[src/rtl/nwcc_pkg.sv]
// nwcc_pkg: shared constants, types and helpers for the synthetic pulse source.
//   LFSR taps and default seed, minimum follower spacing, default widths,
//   pulse-source enum, LFSR step and delay clamp helpers.
package nwcc_pkg;

    localparam logic [15:0] LFSR_TAPS         = 16'hB400;
    localparam logic [15:0] LFSR_DEFAULT_SEED = 16'hACE1;
    localparam int unsigned MIN_FOLLOW_DELAY  = 2;

    localparam int unsigned DEF_DATA_BITS  = 24;
    localparam int unsigned DEF_TS_BITS    = 16;
    localparam int unsigned DEF_FIFO_DEPTH = 8;

    // What drives o_pulse in the next cycle.
    typedef enum logic [1:0] {
        SrcNone,
        SrcPrimary,
        SrcFollower
    } pulse_src_e;

    // One step of a right-shifting Galois LFSR.
    function automatic logic [15:0] lfsr_next(input logic [15:0] s);
        return {1'b0, s[15:1]} ^ (s[0] ? LFSR_TAPS : 16'h0000);
    endfunction

    // Spacing of 0 or 1 would merge follower and primary; force a low cycle between.
    function automatic logic [9:0] clamp_delay(input logic [9:0] d);
        return (d < 10'(MIN_FOLLOW_DELAY)) ? 10'(MIN_FOLLOW_DELAY) : d;
    endfunction

endpackage

[src/rtl/nwcc_pulse_gen_if.sv]
// nwcc_pulse_gen_if: configuration inputs and pulse/tally outputs of nwcc_pulse_gen.
//   master: stimulus side (drives i_*, reads o_*)
//   slave : pulse generator (reads i_*, drives o_*)
interface nwcc_pulse_gen_if #(
    parameter int unsigned DATA_BITS = nwcc_pkg::DEF_DATA_BITS
);
    logic                 i_enable;
    logic [15:0]          i_rate_thresh;
    logic [7:0]           i_pair_every;
    logic [9:0]           i_follow_delay;
    logic [15:0]          i_seed;
    logic                 i_load_seed;
    logic                 o_pulse;
    logic [DATA_BITS-1:0] o_total_emitted;
    logic [DATA_BITS-1:0] o_pairs_emitted;
    logic [DATA_BITS-1:0] o_dropped;
    logic                 o_busy;

    modport master (
        output i_enable, i_rate_thresh, i_pair_every, i_follow_delay, i_seed, i_load_seed,
        input  o_pulse, o_total_emitted, o_pairs_emitted, o_dropped, o_busy
    );

    modport slave (
        input  i_enable, i_rate_thresh, i_pair_every, i_follow_delay, i_seed, i_load_seed,
        output o_pulse, o_total_emitted, o_pairs_emitted, o_dropped, o_busy
    );

endinterface

[src/rtl/nwcc_ts_fifo.sv]
// nwcc_ts_fifo: synchronous FIFO of follower due timestamps.
//   clk, reset (async, active-high)
//   push_i/data_i : enqueue (ignored when full)
//   pop_i         : dequeue (ignored when empty)
//   head_o        : oldest entry, full_o/empty_o : occupancy flags
module nwcc_ts_fifo #(
    parameter int unsigned TS_BITS    = nwcc_pkg::DEF_TS_BITS,
    parameter int unsigned FIFO_DEPTH = nwcc_pkg::DEF_FIFO_DEPTH
) (
    input  logic               clk,
    input  logic               reset,
    input  logic               push_i,
    input  logic [TS_BITS-1:0] data_i,
    input  logic               pop_i,
    output logic [TS_BITS-1:0] head_o,
    output logic               full_o,
    output logic               empty_o
);
    localparam int unsigned AW = $clog2(FIFO_DEPTH);

    logic [TS_BITS-1:0] mem_q [FIFO_DEPTH];
    // Pointers carry one wrap bit to tell full from empty.
    logic [AW:0] wr_ptr_q, wr_ptr_d;
    logic [AW:0] rd_ptr_q, rd_ptr_d;
    logic        do_push, do_pop;

    assign empty_o = (wr_ptr_q == rd_ptr_q);
    assign full_o  = (wr_ptr_q[AW] != rd_ptr_q[AW]) && (wr_ptr_q[AW-1:0] == rd_ptr_q[AW-1:0]);
    assign head_o  = mem_q[rd_ptr_q[AW-1:0]];
    assign do_push = push_i && !full_o;
    assign do_pop  = pop_i && !empty_o;

    always_comb begin
        wr_ptr_d = wr_ptr_q;
        rd_ptr_d = rd_ptr_q;
        if (do_push) wr_ptr_d = wr_ptr_q + (AW + 1)'(1);
        if (do_pop)  rd_ptr_d = rd_ptr_q + (AW + 1)'(1);
    end

    always_ff @(posedge clk or posedge reset) begin
        if (reset) begin
            wr_ptr_q <= '0;
            rd_ptr_q <= '0;
        end else begin
            wr_ptr_q <= wr_ptr_d;
            rd_ptr_q <= rd_ptr_d;
        end
    end

    // Storage needs no reset: entries are only read between push and pop.
    always_ff @(posedge clk) begin
        if (do_push) mem_q[wr_ptr_q[AW-1:0]] <= data_i;
    end

endmodule

[src/rtl/nwcc_pulse_gen.sv]
// nwcc_pulse_gen: synthetic neutron pulse-train source.
//   clk   : 1 MHz clock
//   reset : async, active-high
//   bus   : nwcc_pulse_gen_if.slave -- rate/pairing/delay/seed controls in,
//           single-cycle o_pulse plus emitted/paired/dropped tallies and o_busy out.
// LFSR primaries; every Nth emitted primary queues a follower due D cycles later.
module nwcc_pulse_gen
    import nwcc_pkg::*;
#(
    parameter int unsigned DATA_BITS  = DEF_DATA_BITS,
    parameter int unsigned TS_BITS    = DEF_TS_BITS,
    parameter int unsigned FIFO_DEPTH = DEF_FIFO_DEPTH
) (
    input logic              clk,
    input logic              reset,
    nwcc_pulse_gen_if.slave  bus
);
    logic [15:0]          lfsr_q, lfsr_d;
    logic [TS_BITS-1:0]   now_q, now_d;
    logic [7:0]           pair_cnt_q, pair_cnt_d;
    logic [9:0]           delay_q, delay_d;
    logic                 pulse_q, pulse_d;
    logic [DATA_BITS-1:0] total_q, total_d;
    logic [DATA_BITS-1:0] pairs_q, pairs_d;
    logic [DATA_BITS-1:0] dropped_q, dropped_d;

    logic               fifo_push, fifo_pop, fifo_full, fifo_empty;
    logic [TS_BITS-1:0] fifo_head, due_ts, ts_diff;
    logic               cand, head_due, drop;
    pulse_src_e         src;

    nwcc_ts_fifo #(
        .TS_BITS    (TS_BITS),
        .FIFO_DEPTH (FIFO_DEPTH)
    ) u_fifo (
        .clk     (clk),
        .reset   (reset),
        .push_i  (fifo_push),
        .data_i  (due_ts),
        .pop_i   (fifo_pop),
        .head_o  (fifo_head),
        .full_o  (fifo_full),
        .empty_o (fifo_empty)
    );

    assign cand   = bus.i_enable && (lfsr_q < bus.i_rate_thresh);
    assign due_ts = now_q + TS_BITS'(delay_q);
    // Wrap-safe "now >= head": difference interpreted as signed.
    assign ts_diff  = now_q - fifo_head;
    assign head_due = !fifo_empty && !ts_diff[TS_BITS-1];

    always_comb begin
        src        = SrcNone;
        fifo_push  = 1'b0;
        fifo_pop   = 1'b0;
        drop       = 1'b0;
        pair_cnt_d = pair_cnt_q;

        if (pulse_q) begin
            // Dead time: primaries are lost, a due follower just waits a cycle.
            drop = cand;
        end else if (head_due) begin
            src      = SrcFollower;
            fifo_pop = 1'b1;
            drop     = cand;
        end else if (cand) begin
            src = SrcPrimary;
            if (bus.i_pair_every != 8'd0 && pair_cnt_q == bus.i_pair_every - 8'd1) begin
                pair_cnt_d = 8'd0;
                if (fifo_full) drop = 1'b1;
                else           fifo_push = 1'b1;
            end else begin
                pair_cnt_d = pair_cnt_q + 8'd1;
            end
        end

        pulse_d   = (src != SrcNone);
        total_d   = total_q + (pulse_d ? DATA_BITS'(1) : DATA_BITS'(0));
        pairs_d   = pairs_q + ((src == SrcFollower) ? DATA_BITS'(1) : DATA_BITS'(0));
        dropped_d = dropped_q + (drop ? DATA_BITS'(1) : DATA_BITS'(0));

        now_d = now_q + TS_BITS'(1);
        if (bus.i_load_seed) begin
            lfsr_d = (bus.i_seed == 16'h0000) ? LFSR_DEFAULT_SEED : bus.i_seed;
        end else begin
            lfsr_d = lfsr_next(lfsr_q);
        end
        // Freezing D while entries are queued keeps the FIFO sorted by due time.
        delay_d = fifo_empty ? clamp_delay(bus.i_follow_delay) : delay_q;
    end

    always_ff @(posedge clk or posedge reset) begin
        if (reset) begin
            lfsr_q     <= LFSR_DEFAULT_SEED;
            now_q      <= '0;
            pair_cnt_q <= '0;
            delay_q    <= 10'(MIN_FOLLOW_DELAY);
            pulse_q    <= 1'b0;
            total_q    <= '0;
            pairs_q    <= '0;
            dropped_q  <= '0;
        end else begin
            lfsr_q     <= lfsr_d;
            now_q      <= now_d;
            pair_cnt_q <= pair_cnt_d;
            delay_q    <= delay_d;
            pulse_q    <= pulse_d;
            total_q    <= total_d;
            pairs_q    <= pairs_d;
            dropped_q  <= dropped_d;
        end
    end

    assign bus.o_pulse         = pulse_q;
    assign bus.o_total_emitted = total_q;
    assign bus.o_pairs_emitted = pairs_q;
    assign bus.o_dropped       = dropped_q;
    assign bus.o_busy          = !fifo_empty;

endmodule

[src/flat_wrapper.sv]
// flat-port wrapper written by rule: the top's interface ports become plain ports
module nwcc_pulse_gen_flat import nwcc_pkg::*;
#(
    parameter int unsigned DATA_BITS  = DEF_DATA_BITS,
    parameter int unsigned TS_BITS    = DEF_TS_BITS,
    parameter int unsigned FIFO_DEPTH = DEF_FIFO_DEPTH
)
  (clk, reset, bus_i_enable, bus_i_rate_thresh, bus_i_pair_every, bus_i_follow_delay, bus_i_seed, bus_i_load_seed, bus_o_pulse, bus_o_total_emitted, bus_o_pairs_emitted, bus_o_dropped, bus_o_busy);
  nwcc_pulse_gen_if #(.DATA_BITS(DATA_BITS)) bus_i ();
  input logic clk;
  input logic reset;
  input wire logic [$bits(bus_i.i_enable)-1:0] bus_i_enable;
  input wire logic [$bits(bus_i.i_rate_thresh)-1:0] bus_i_rate_thresh;
  input wire logic [$bits(bus_i.i_pair_every)-1:0] bus_i_pair_every;
  input wire logic [$bits(bus_i.i_follow_delay)-1:0] bus_i_follow_delay;
  input wire logic [$bits(bus_i.i_seed)-1:0] bus_i_seed;
  input wire logic [$bits(bus_i.i_load_seed)-1:0] bus_i_load_seed;
  output wire logic [$bits(bus_i.o_pulse)-1:0] bus_o_pulse;
  output wire logic [$bits(bus_i.o_total_emitted)-1:0] bus_o_total_emitted;
  output wire logic [$bits(bus_i.o_pairs_emitted)-1:0] bus_o_pairs_emitted;
  output wire logic [$bits(bus_i.o_dropped)-1:0] bus_o_dropped;
  output wire logic [$bits(bus_i.o_busy)-1:0] bus_o_busy;
  assign bus_i.i_enable = bus_i_enable;
  assign bus_i.i_rate_thresh = bus_i_rate_thresh;
  assign bus_i.i_pair_every = bus_i_pair_every;
  assign bus_i.i_follow_delay = bus_i_follow_delay;
  assign bus_i.i_seed = bus_i_seed;
  assign bus_i.i_load_seed = bus_i_load_seed;
  assign bus_o_pulse = bus_i.o_pulse;
  assign bus_o_total_emitted = bus_i.o_total_emitted;
  assign bus_o_pairs_emitted = bus_i.o_pairs_emitted;
  assign bus_o_dropped = bus_i.o_dropped;
  assign bus_o_busy = bus_i.o_busy;
  nwcc_pulse_gen #(.DATA_BITS(DATA_BITS), .TS_BITS(TS_BITS), .FIFO_DEPTH(FIFO_DEPTH)) u_core (.clk(clk), .reset(reset), .bus(bus_i));
endmodule
[config.mk]
export PLATFORM = ihp-sg13g2
export DESIGN_NAME = nwcc_pulse_gen_flat
export DESIGN_NICKNAME = d
export VERILOG_FILES = /design/src/rtl/nwcc_pkg.sv /design/src/rtl/nwcc_pulse_gen_if.sv /design/src/rtl/nwcc_ts_fifo.sv /design/src/rtl/nwcc_pulse_gen.sv /design/src/flat_wrapper.sv
export SDC_FILE = /design/constraint.sdc
export NUM_CORES = 1
export LEC_CHECK = 0
export BUFFER_PORTS_ARGS = -buffer_cell sg13g2_buf_2
export CAP_MARGIN = 20
export CELL_PAD_IN_SITES_DETAIL_PLACEMENT = 0
export CELL_PAD_IN_SITES_GLOBAL_PLACEMENT = 1
export CORE_MARGIN = 35
export CORE_UTILIZATION = 50
export CTS_CLUSTER_DIAMETER = 150
export DETAILED_ROUTE_END_ITERATION = 16
export PLACE_DENSITY_LB_ADDON = 0.1
export SLEW_MARGIN = 20
export SYNTH_ARGS = -nofsm -noshare
export SYNTH_HDL_FRONTEND = slang
export SYNTH_SLANG_ARGS = --single-unit
[constraint.sdc]
create_clock -name clk -period 6.4 [get_ports clk]
set_input_delay 0.32 -clock clk [delete_from_list [all_inputs] [get_ports clk]]
set_output_delay 0.32 -clock clk [all_outputs]
set_load 0.1 [all_outputs]
==> impl_metrics.env, run 1 <==
export IMPL_status="complete, no violations"
export IMPL_overflow=0
export IMPL_grt_usage_pct=6.74
export IMPL_p_clk_share_pct=30.3
export IMPL_fillers=2357
export IMPL_drv_cap=0
export IMPL_tritoncts="done"
export IMPL_swShare_pct=24.3
export IMPL_cts_sinks=259
export IMPL_period_needed_ps=3700
export IMPL_grt_max_degree=9
export IMPL_netSwitchingPower_mw=1.23
export IMPL_hold_violations=0
export IMPL_coreArea_mm2=0.0472
export IMPL_row_count=57
export IMPL_numCtsBuffers=42
export IMPL_ant_nets=0
export IMPL_wire_per_inst_um=30.4
export IMPL_antenna_found_initial=0
export IMPL_gp_congestion=0.533
export IMPL_cts_resized=0
export IMPL_crit_chain="buf_1 -> buf_1 -> buf_1 -> nand2b_2 -> nor2_1 -> or4_1 -> o21ai_1 -> a221oi_1 -> a21o_1 -> a221oi_1 -> mux2_2 -> nand3_1 -> or4_1 -> buf_1 -> buf_1 -> mux2_1"
export IMPL_dr_pass1_iters=4
export IMPL_leakagePower_nw=1410
export IMPL_route_vias_total=8755
export IMPL_io_buffer_count=127
export IMPL_fin_hold_ws_ps=165
export IMPL_intPower_mw=3.82
export IMPL_combPwrFrac_pct=21.2
export IMPL_grt_pass1_wl_um=66500
export IMPL_maxSlewViolCount=0
export IMPL_yosysMostFrequentCell="dfrbpq_1"
export IMPL_htreeDepth=3
export IMPL_wl_metal3_um=20500
export IMPL_cpPeakStageDelay_ps=360
export IMPL_hold_buffers=0
export IMPL_p_per_area_mw_per_mm2=183
export IMPL_wl_metal4_um=496
export IMPL_viasPerCell=6.04
export IMPL_wl_um=44100
export IMPL_yosysUniqueCellTypes=40
export IMPL_synth_area_leaders="dfrbpq_1 (53%), mux2_1 (11%), xnor2_1 (6.8%), mux4_1 (3.7%), nand2_1 (2.6%)"
export IMPL_setup_violations=0
export IMPL_syn2layout_area_growth_pct=15.0
export IMPL_fin_worst_skew_ps=10.4
export IMPL_die_h_um=289
export IMPL_crit_top_cell="buf_1"
export IMPL_grt_pass1_vias=9167
export IMPL_drv_fanout=0
export IMPL_setup_tns_ps=0
export IMPL_crit_slowest_cell="or4_1"
export IMPL_worstPathBufferInverterCount=5
export IMPL_start_util_pct=50.8
export IMPL_start_kind="register"
export IMPL_path_clk_slew_ps=30
export IMPL_initialDrtViolationCount=339
export IMPL_period_share_pct=57.7
export IMPL_synth_top_area_share_pct=52.9
export IMPL_cts_buffer_depth=3
export IMPL_dpl_cell_count=1399
export IMPL_path_delay_family="buffers and inverters"
export IMPL_critPathArrivalTime_ps=3880
export IMPL_syn_inst=1154
export IMPL_metal2Wirelength_um=23000
export IMPL_ys_flop_type="dfrbpq_1"
export IMPL_cts_setup_buffers=0
export IMPL_vdd_drop_max_uv=4120
export IMPL_die_area_mm2=0.0835
export IMPL_yosys_area_top_type="dfrbpq_1"
export IMPL_multi_input_area_mm2=0.00994
export IMPL_synth_warnings=1
export IMPL_diodes=0
export IMPL_path_class="register to register"
export IMPL_max_slew_margin_rel_pct=80.3
export IMPL_rsz0062_at_grt="no"
export IMPL_seq_power_share_pct=48.5
export IMPL_cts_root_buf="buf_8"
export IMPL_ys_seq_area_share_pct=52.9
export IMPL_regArea_mm2=0.0127
export IMPL_syn_cell_area_mm2=0.0240
export IMPL_die_w_um=289
export IMPL_drc=0
export IMPL_num_io_pins=128
export IMPL_end_kind="register"
export IMPL_fmax_mhz=271
export IMPL_layout_nets=1497
export IMPL_fin_cells=1449
export IMPL_worstPathMaxFanout=8
export IMPL_taps=0
export IMPL_drive_gt1_share_pct=13.4
export IMPL_clkLatencyLatePin_ps=310
export IMPL_worst_pin_slew_ps=495
export IMPL_hold_path_class="input pin to register"
export IMPL_worstPathRequired_ps=6580
export IMPL_ys_ff_latch=259
export IMPL_synth_avg_cell_area_um2=20.8
export IMPL_hpwl_um=34200
export IMPL_synth_top_cells_by_count="dfrbpq_1 (259), mux2_1 (149), xnor2_1 (113), nand2_1 (87), o21ai_1 (66)"
-- sequential cells by signal, summed over array words and instances (netlist names) --
register	count
u_core.now_q	16
u_core.u_fifo.rd_ptr_q	4
u_core.delay_q	10
u_core.pair_cnt_q	8
u_core.u_fifo.mem_q	128
u_core.bus.o_pairs_emitted	24
u_core.u_fifo.wr_ptr_q	4
u_core.bus.o_total_emitted	24
u_core.bus.o_pulse	1
u_core.lfsr_q	16
u_core.bus.o_dropped	24
-- power groups by stage --
stage	Combinational, mW	Sequential (mW)	Clock [mW]
after global routing	1.15	2.46	1.60
after CTS	1.08	2.45	1.54
after detailed placement	1.08	2.46	0
after global placement	1.07	2.46	0
final	1.07	2.45	1.53
after floorplan	0.806	2.58	0
-- per-layer routing --
layer	share of wire, %	global-route usage [%]
Metal5	0	0
Metal4	1.1	0
Metal3	47	11.4
Metal2	52	16.0
-- worst reg2reg max path, delay by kind of cell (launching register included) --
kind / cells / stage delay, ps
AOI/OAI and AO/OA: 4 / 570
buffers and inverters: 5 / 1280
DFF: 1 / 260
muxes: 2 / 400
and+or+nand+nor: 5 / 1070
-- through the flow --
step	setup slack (ps)	power, mW	instance area, µm²	utilization [%]
floorplan	3630	3.39	24900	-
global placement	2800	3.54	25500	54.0
detailed placement	2720	3.54	25500	54.0
CTS	2710	5.07	27600	58.4
global route	2480	5.22	27600	58.4
finish	2700	5.05	27600	58.4
-- final timing paths --
path | slack [ps] | cells after the start | startpoint | end
worst max-delay path | 2700 | 16 | u_core.u_fifo.rd_ptr_q[1]$_DFFE_PP0P_ | u_core.u_fifo.mem_q[0][11]$_DFFE_PP_
worst min-delay path | 170 | 2 | bus_i_seed[0] | u_core.lfsr_q[0]$_DFF_PP1_
worst max register to register | 2700 | 16 | u_core.u_fifo.rd_ptr_q[1]$_DFFE_PP0P_ | u_core.u_fifo.mem_q[0][11]$_DFFE_PP_
worst min register to register | 270 | 1 | u_core.bus.o_total_emitted[23]$_DFF_PP0_ | u_core.bus.o_total_emitted[23]$_DFF_PP0_
max in group asynchronous | 5140 | 6 | reset | u_core.lfsr_q[2]$_DFF_PP0_
min in group asynchronous | 530 | 3 | reset | u_core.delay_q[5]$_DFFE_PP0P_
-- cells in the final DEF, fill, tap and decap left out, types with 7 or more instances in the layout --
cell / n
mux4_1: 23
a21oi_1: 23
buf_1: 74
buf_8: 9
xor2_1: 30
nand2_1: 87
nor2_1: 51
nand3_1: 36
xnor2_1: 113
buf_16: 41
or2_1: 9
o21ai_1: 66
nand2b_1: 24
nor3_1: 21
and2_1: 17
a22oi_1: 7
dfrbpq_1: 259
nand4_1: 27
and4_1: 10
inv_1: 42
mux2_1: 149
buf_2: 127
tiehi: 128
a221oi_1: 9
and3_1: 16
nor2b_1: 10
nor4_1: 7
-- layout make-up --
class	count	share of cell area, %
Inverter	43	0.856
Timing Repair Buffer	201	6.13
Multi-Input combinational cell	768	36.1
Clock buffer	50	7.52
Tie cell	128	3.37
Sequential cell	259	46.0
-- cell families (layout without fill, tap and decap cells) --
logic type	Yosys count	in the layout	synth area share [%]
AO/OA/AOI/OAI	113	113	4.67
flip-flops	259	259	52.9
XOR/XNOR	143	143	8.66
multiplexers	173	173	15.0
other	1	128	0.0303
AND/OR/NAND/NOR	339	339	13.1
buffers and inverters	126	294	5.56
No activity file was read; power rests on OpenSTA's default activity.
==> inputs of run 2 (changes only) <==
--- a/config.mk
+++ b/config.mk
@@ -5,12 +5,13 @@
 export SDC_FILE = /design/constraint.sdc
 export NUM_CORES = 1
 export LEC_CHECK = 0
+export ABC_AREA = 1
 export BUFFER_PORTS_ARGS = -buffer_cell sg13g2_buf_2
 export CAP_MARGIN = 20
 export CELL_PAD_IN_SITES_DETAIL_PLACEMENT = 0
 export CELL_PAD_IN_SITES_GLOBAL_PLACEMENT = 1
 export CORE_MARGIN = 35
-export CORE_UTILIZATION = 50
+export CORE_UTILIZATION = 48
 export CTS_CLUSTER_DIAMETER = 150
 export DETAILED_ROUTE_END_ITERATION = 16
 export PLACE_DENSITY_LB_ADDON = 0.1
==> constraint.sdc (replaced) <==
create_clock -name clk -period 3.75 [get_ports clk]
set_input_delay 0.1875 -clock clk [delete_from_list [all_inputs] [get_ports clk]]
set_output_delay 0.1875 -clock clk [all_outputs]
set_load 0.1 [all_outputs]
==> impl_metrics.env, run 2 <==
export IMPL_synth_top_cells_by_count="dfrbpq_1 (259), nand2_1 (172), nor2_1 (161), a21oi_1 (136), inv_1 (116)"
export IMPL_syn_inst=1396
export IMPL_worst_r2r_endpoint="u_core.bus.o_pairs_emitted[23]$_DFF_PP0_"
export IMPL_taps=0
export IMPL_min_from="bus_i_seed[8]"
export IMPL_ant_nets=0
export IMPL_hold_buffers=0
export IMPL_syn2layout_area_growth_pct=19.3
export IMPL_grt_max_degree=9
export IMPL_cts_root_buf="buf_8"
export IMPL_fin_cells=1765
export IMPL_grt_pass1_wl_um=70400
export IMPL_drv_fanout=0
export IMPL_drive_gt1_share_pct=13.4
export IMPL_synth_area_leaders="dfrbpq_1 (55%), nand2_1 (5.4%), a21oi_1 (5.4%), xnor2_1 (5.2%), nor2_1 (5.1%)"
export IMPL_coreArea_mm2=0.0472
export IMPL_route_vias_total=10000
export IMPL_initialDrtViolationCount=272
export IMPL_synth_avg_cell_area_um2=16.5
export IMPL_hpwl_um=36600
export IMPL_cts_buffer_depth=3
export IMPL_diodes=0
export IMPL_row_count=57
export IMPL_period_share_pct=89.9
export IMPL_largest_reg_flops=128
export IMPL_overflow=0
export IMPL_max_slew_margin_rel_pct=79.5
export IMPL_grt_pass1_vias=10400
export IMPL_worstPathMaxFanout=8
export IMPL_synth_top_area_share_pct=55.0
export IMPL_synth_compound_area_share_pct=9.86
export IMPL_start_util_pct=48.9
export IMPL_leakagePower_nw=1390
export IMPL_wire_per_inst_um=26.3
export IMPL_num_io_pins=128
export IMPL_gp_congestion=0.549
export IMPL_dr_pass1_iters=4
export IMPL_hold_violations=0
export IMPL_synth_xor_xnor_area_share_pct=7.05
export IMPL_ys_flop_type="dfrbpq_1"
export IMPL_layout_nets=1813
export IMPL_setup_tns_ps=0
export IMPL_synth_comb_area_leader="simple AND/OR/NAND/NOR gates"
export IMPL_worst_pin_slew_ps=513
export IMPL_yosysUniqueCellTypes=37
export IMPL_die_w_um=289
export IMPL_drv_cap=0
export IMPL_cts_sinks=259
export IMPL_clkLatencyLatePin_ps=310
export IMPL_viasPerCell=5.67
export IMPL_yosysMostFrequentCell="dfrbpq_1"
export IMPL_tritoncts="done"
export IMPL_status="complete, no violations"
export IMPL_vdd_drop_max_uv=8190
export IMPL_worstRegToRegCells=34
export IMPL_p_per_area_mw_per_mm2=318
export IMPL_period_needed_ps=3370
export IMPL_fmax_mhz=297
export IMPL_fin_worst_skew_ps=7.33
export IMPL_timing_rr_start="u_core.u_fifo.rd_ptr_q[0]$_DFFE_PP0P_"
export IMPL_final_common_cell="dfrbpq_1"
export IMPL_drc=0
export IMPL_synth_warnings=1
export IMPL_syn_cell_area_mm2=0.0231
export IMPL_die_area_mm2=0.0836
export IMPL_grt_usage_pct=7.09
export IMPL_crit_slowest_cell="dfrbpq_2"
export IMPL_setup_violations=0
export IMPL_wl_um=46300
export IMPL_synthMuxAreaShare_pct=0.315
export IMPL_antenna_found_initial=0
export IMPL_synthSimpleGateAreaFrac_pct=21.4
export IMPL_path_clk_slew_ps=20
export IMPL_critPathArrivalTime_ps=3550
export IMPL_dpl_cell_count=1709
export IMPL_cpPeakStageDelay_ps=250
export IMPL_path_class="register to register"
export IMPL_io_buffer_count=127
export IMPL_crit_top_cell="nand2_1"
export IMPL_r2r_slack_ps=380
export IMPL_maxSlewViolCount=0
export IMPL_die_h_um=289
export IMPL_hold_path_class="input pin to register"
export IMPL_worstPathRequired_ps=3930
export IMPL_end_kind="register"
export IMPL_endpoint="u_core.bus.o_pairs_emitted[23]$_DFF_PP0_"
export IMPL_cp_startpoint="u_core.u_fifo.rd_ptr_q[0]$_DFFE_PP0P_"
export IMPL_numCtsBuffers=42
export IMPL_ys_seq_area_share_pct=55.0
export IMPL_yosys_area_top_type="dfrbpq_1"
export IMPL_start_kind="register"
export IMPL_most_common_layout_cells="dfrbpq_1 (257), nand2_1 (171), nor2_1 (158)"
export IMPL_htreeDepth=3
export IMPL_ys_ff_latch=259
run 2: per-layer routing:
layer / global-route usage [%] / vias up / wire length (µm)
Metal1: - / 5364 / -
Metal2: 16.4 / 4550 / 24200
Metal3: 12.3 / 96 / 21500
Metal4: 0 / 0 / 649
Metal5: 0 / - / 0
run 2: cell type report:
cell class / instances / area, µm²
clock buffers: 50 / 2070
inverters: 121 / 713
multi-input cells: 954 / 8930
fillers: 2503 / 19600
tie cells: 128 / 929
repair buffers: 253 / 2180
flip-flops and latches: 259 / 12700
run 2: worst max-delay path, delay by kind of cell (launching register included):
kind                   cells  cell delay (ps)
AO/OA/AOI/OAI              1               80
XOR/XNOR                   1               90
buffers and inverters      4              500
flip-flops                 1              250
AND/OR/NAND/NOR           28             2310
run 2: worst min-delay path by stage:
stage / depth (start not counted) / endpoint
2_1_floorplan: 1 / u_core.lfsr_q[14]$_DFF_PP0_
6_report: 3 / u_core.lfsr_q[8]$_DFF_PP0_
5_1_grt: 3 / u_core.lfsr_q[8]$_DFF_PP0_
3_5_place_dp: 1 / u_core.bus.o_dropped[23]$_DFF_PP0_
3_3_place_gp: 1 / u_core.bus.o_dropped[23]$_DFF_PP0_
4_1_cts: 3 / u_core.lfsr_q[2]$_DFF_PP0_
run 2: kinds of logic after synthesis:
| logic type | count (synthesis) |
|---|---|
| and+or+nand+nor | 594 |
| DFF | 259 |
| AOI/OAI and AO/OA | 244 |
| buffers and inverters | 182 |
| xor gates and xnor gates | 112 |
| muxes | 4 |
| other | 1 |
run 2: through the flow:
stage               hold WS (ps)  util, %  total power [mW]  worst slack (ps)  cell area, µm²
CTS                         27.7     58.1              8.78              31.8           27400
floorplan                    260        -              5.76               550           24000
finish                      57.4     58.3              8.76               379           27500
global route                21.4     58.3              9.12             -15.8           27500
detailed placement           269     53.7              6.16             -36.3           25300
global placement             266     53.7              6.15              33.9           25300
run 2: report_power, final:
part           internal [mW]  switching [mW]  total, mW
Sequential              4.08           0.146       4.22
Combinational          0.607            1.32       1.93
Clock                   1.76           0.851       2.61
Total                   6.44            2.32       8.76
run 2: what timing repair did:
action	CTS	global route
setup buffers	0	6
setup endpoints to repair	3	51
gates resized for setup	3	15
pin swaps	0	3
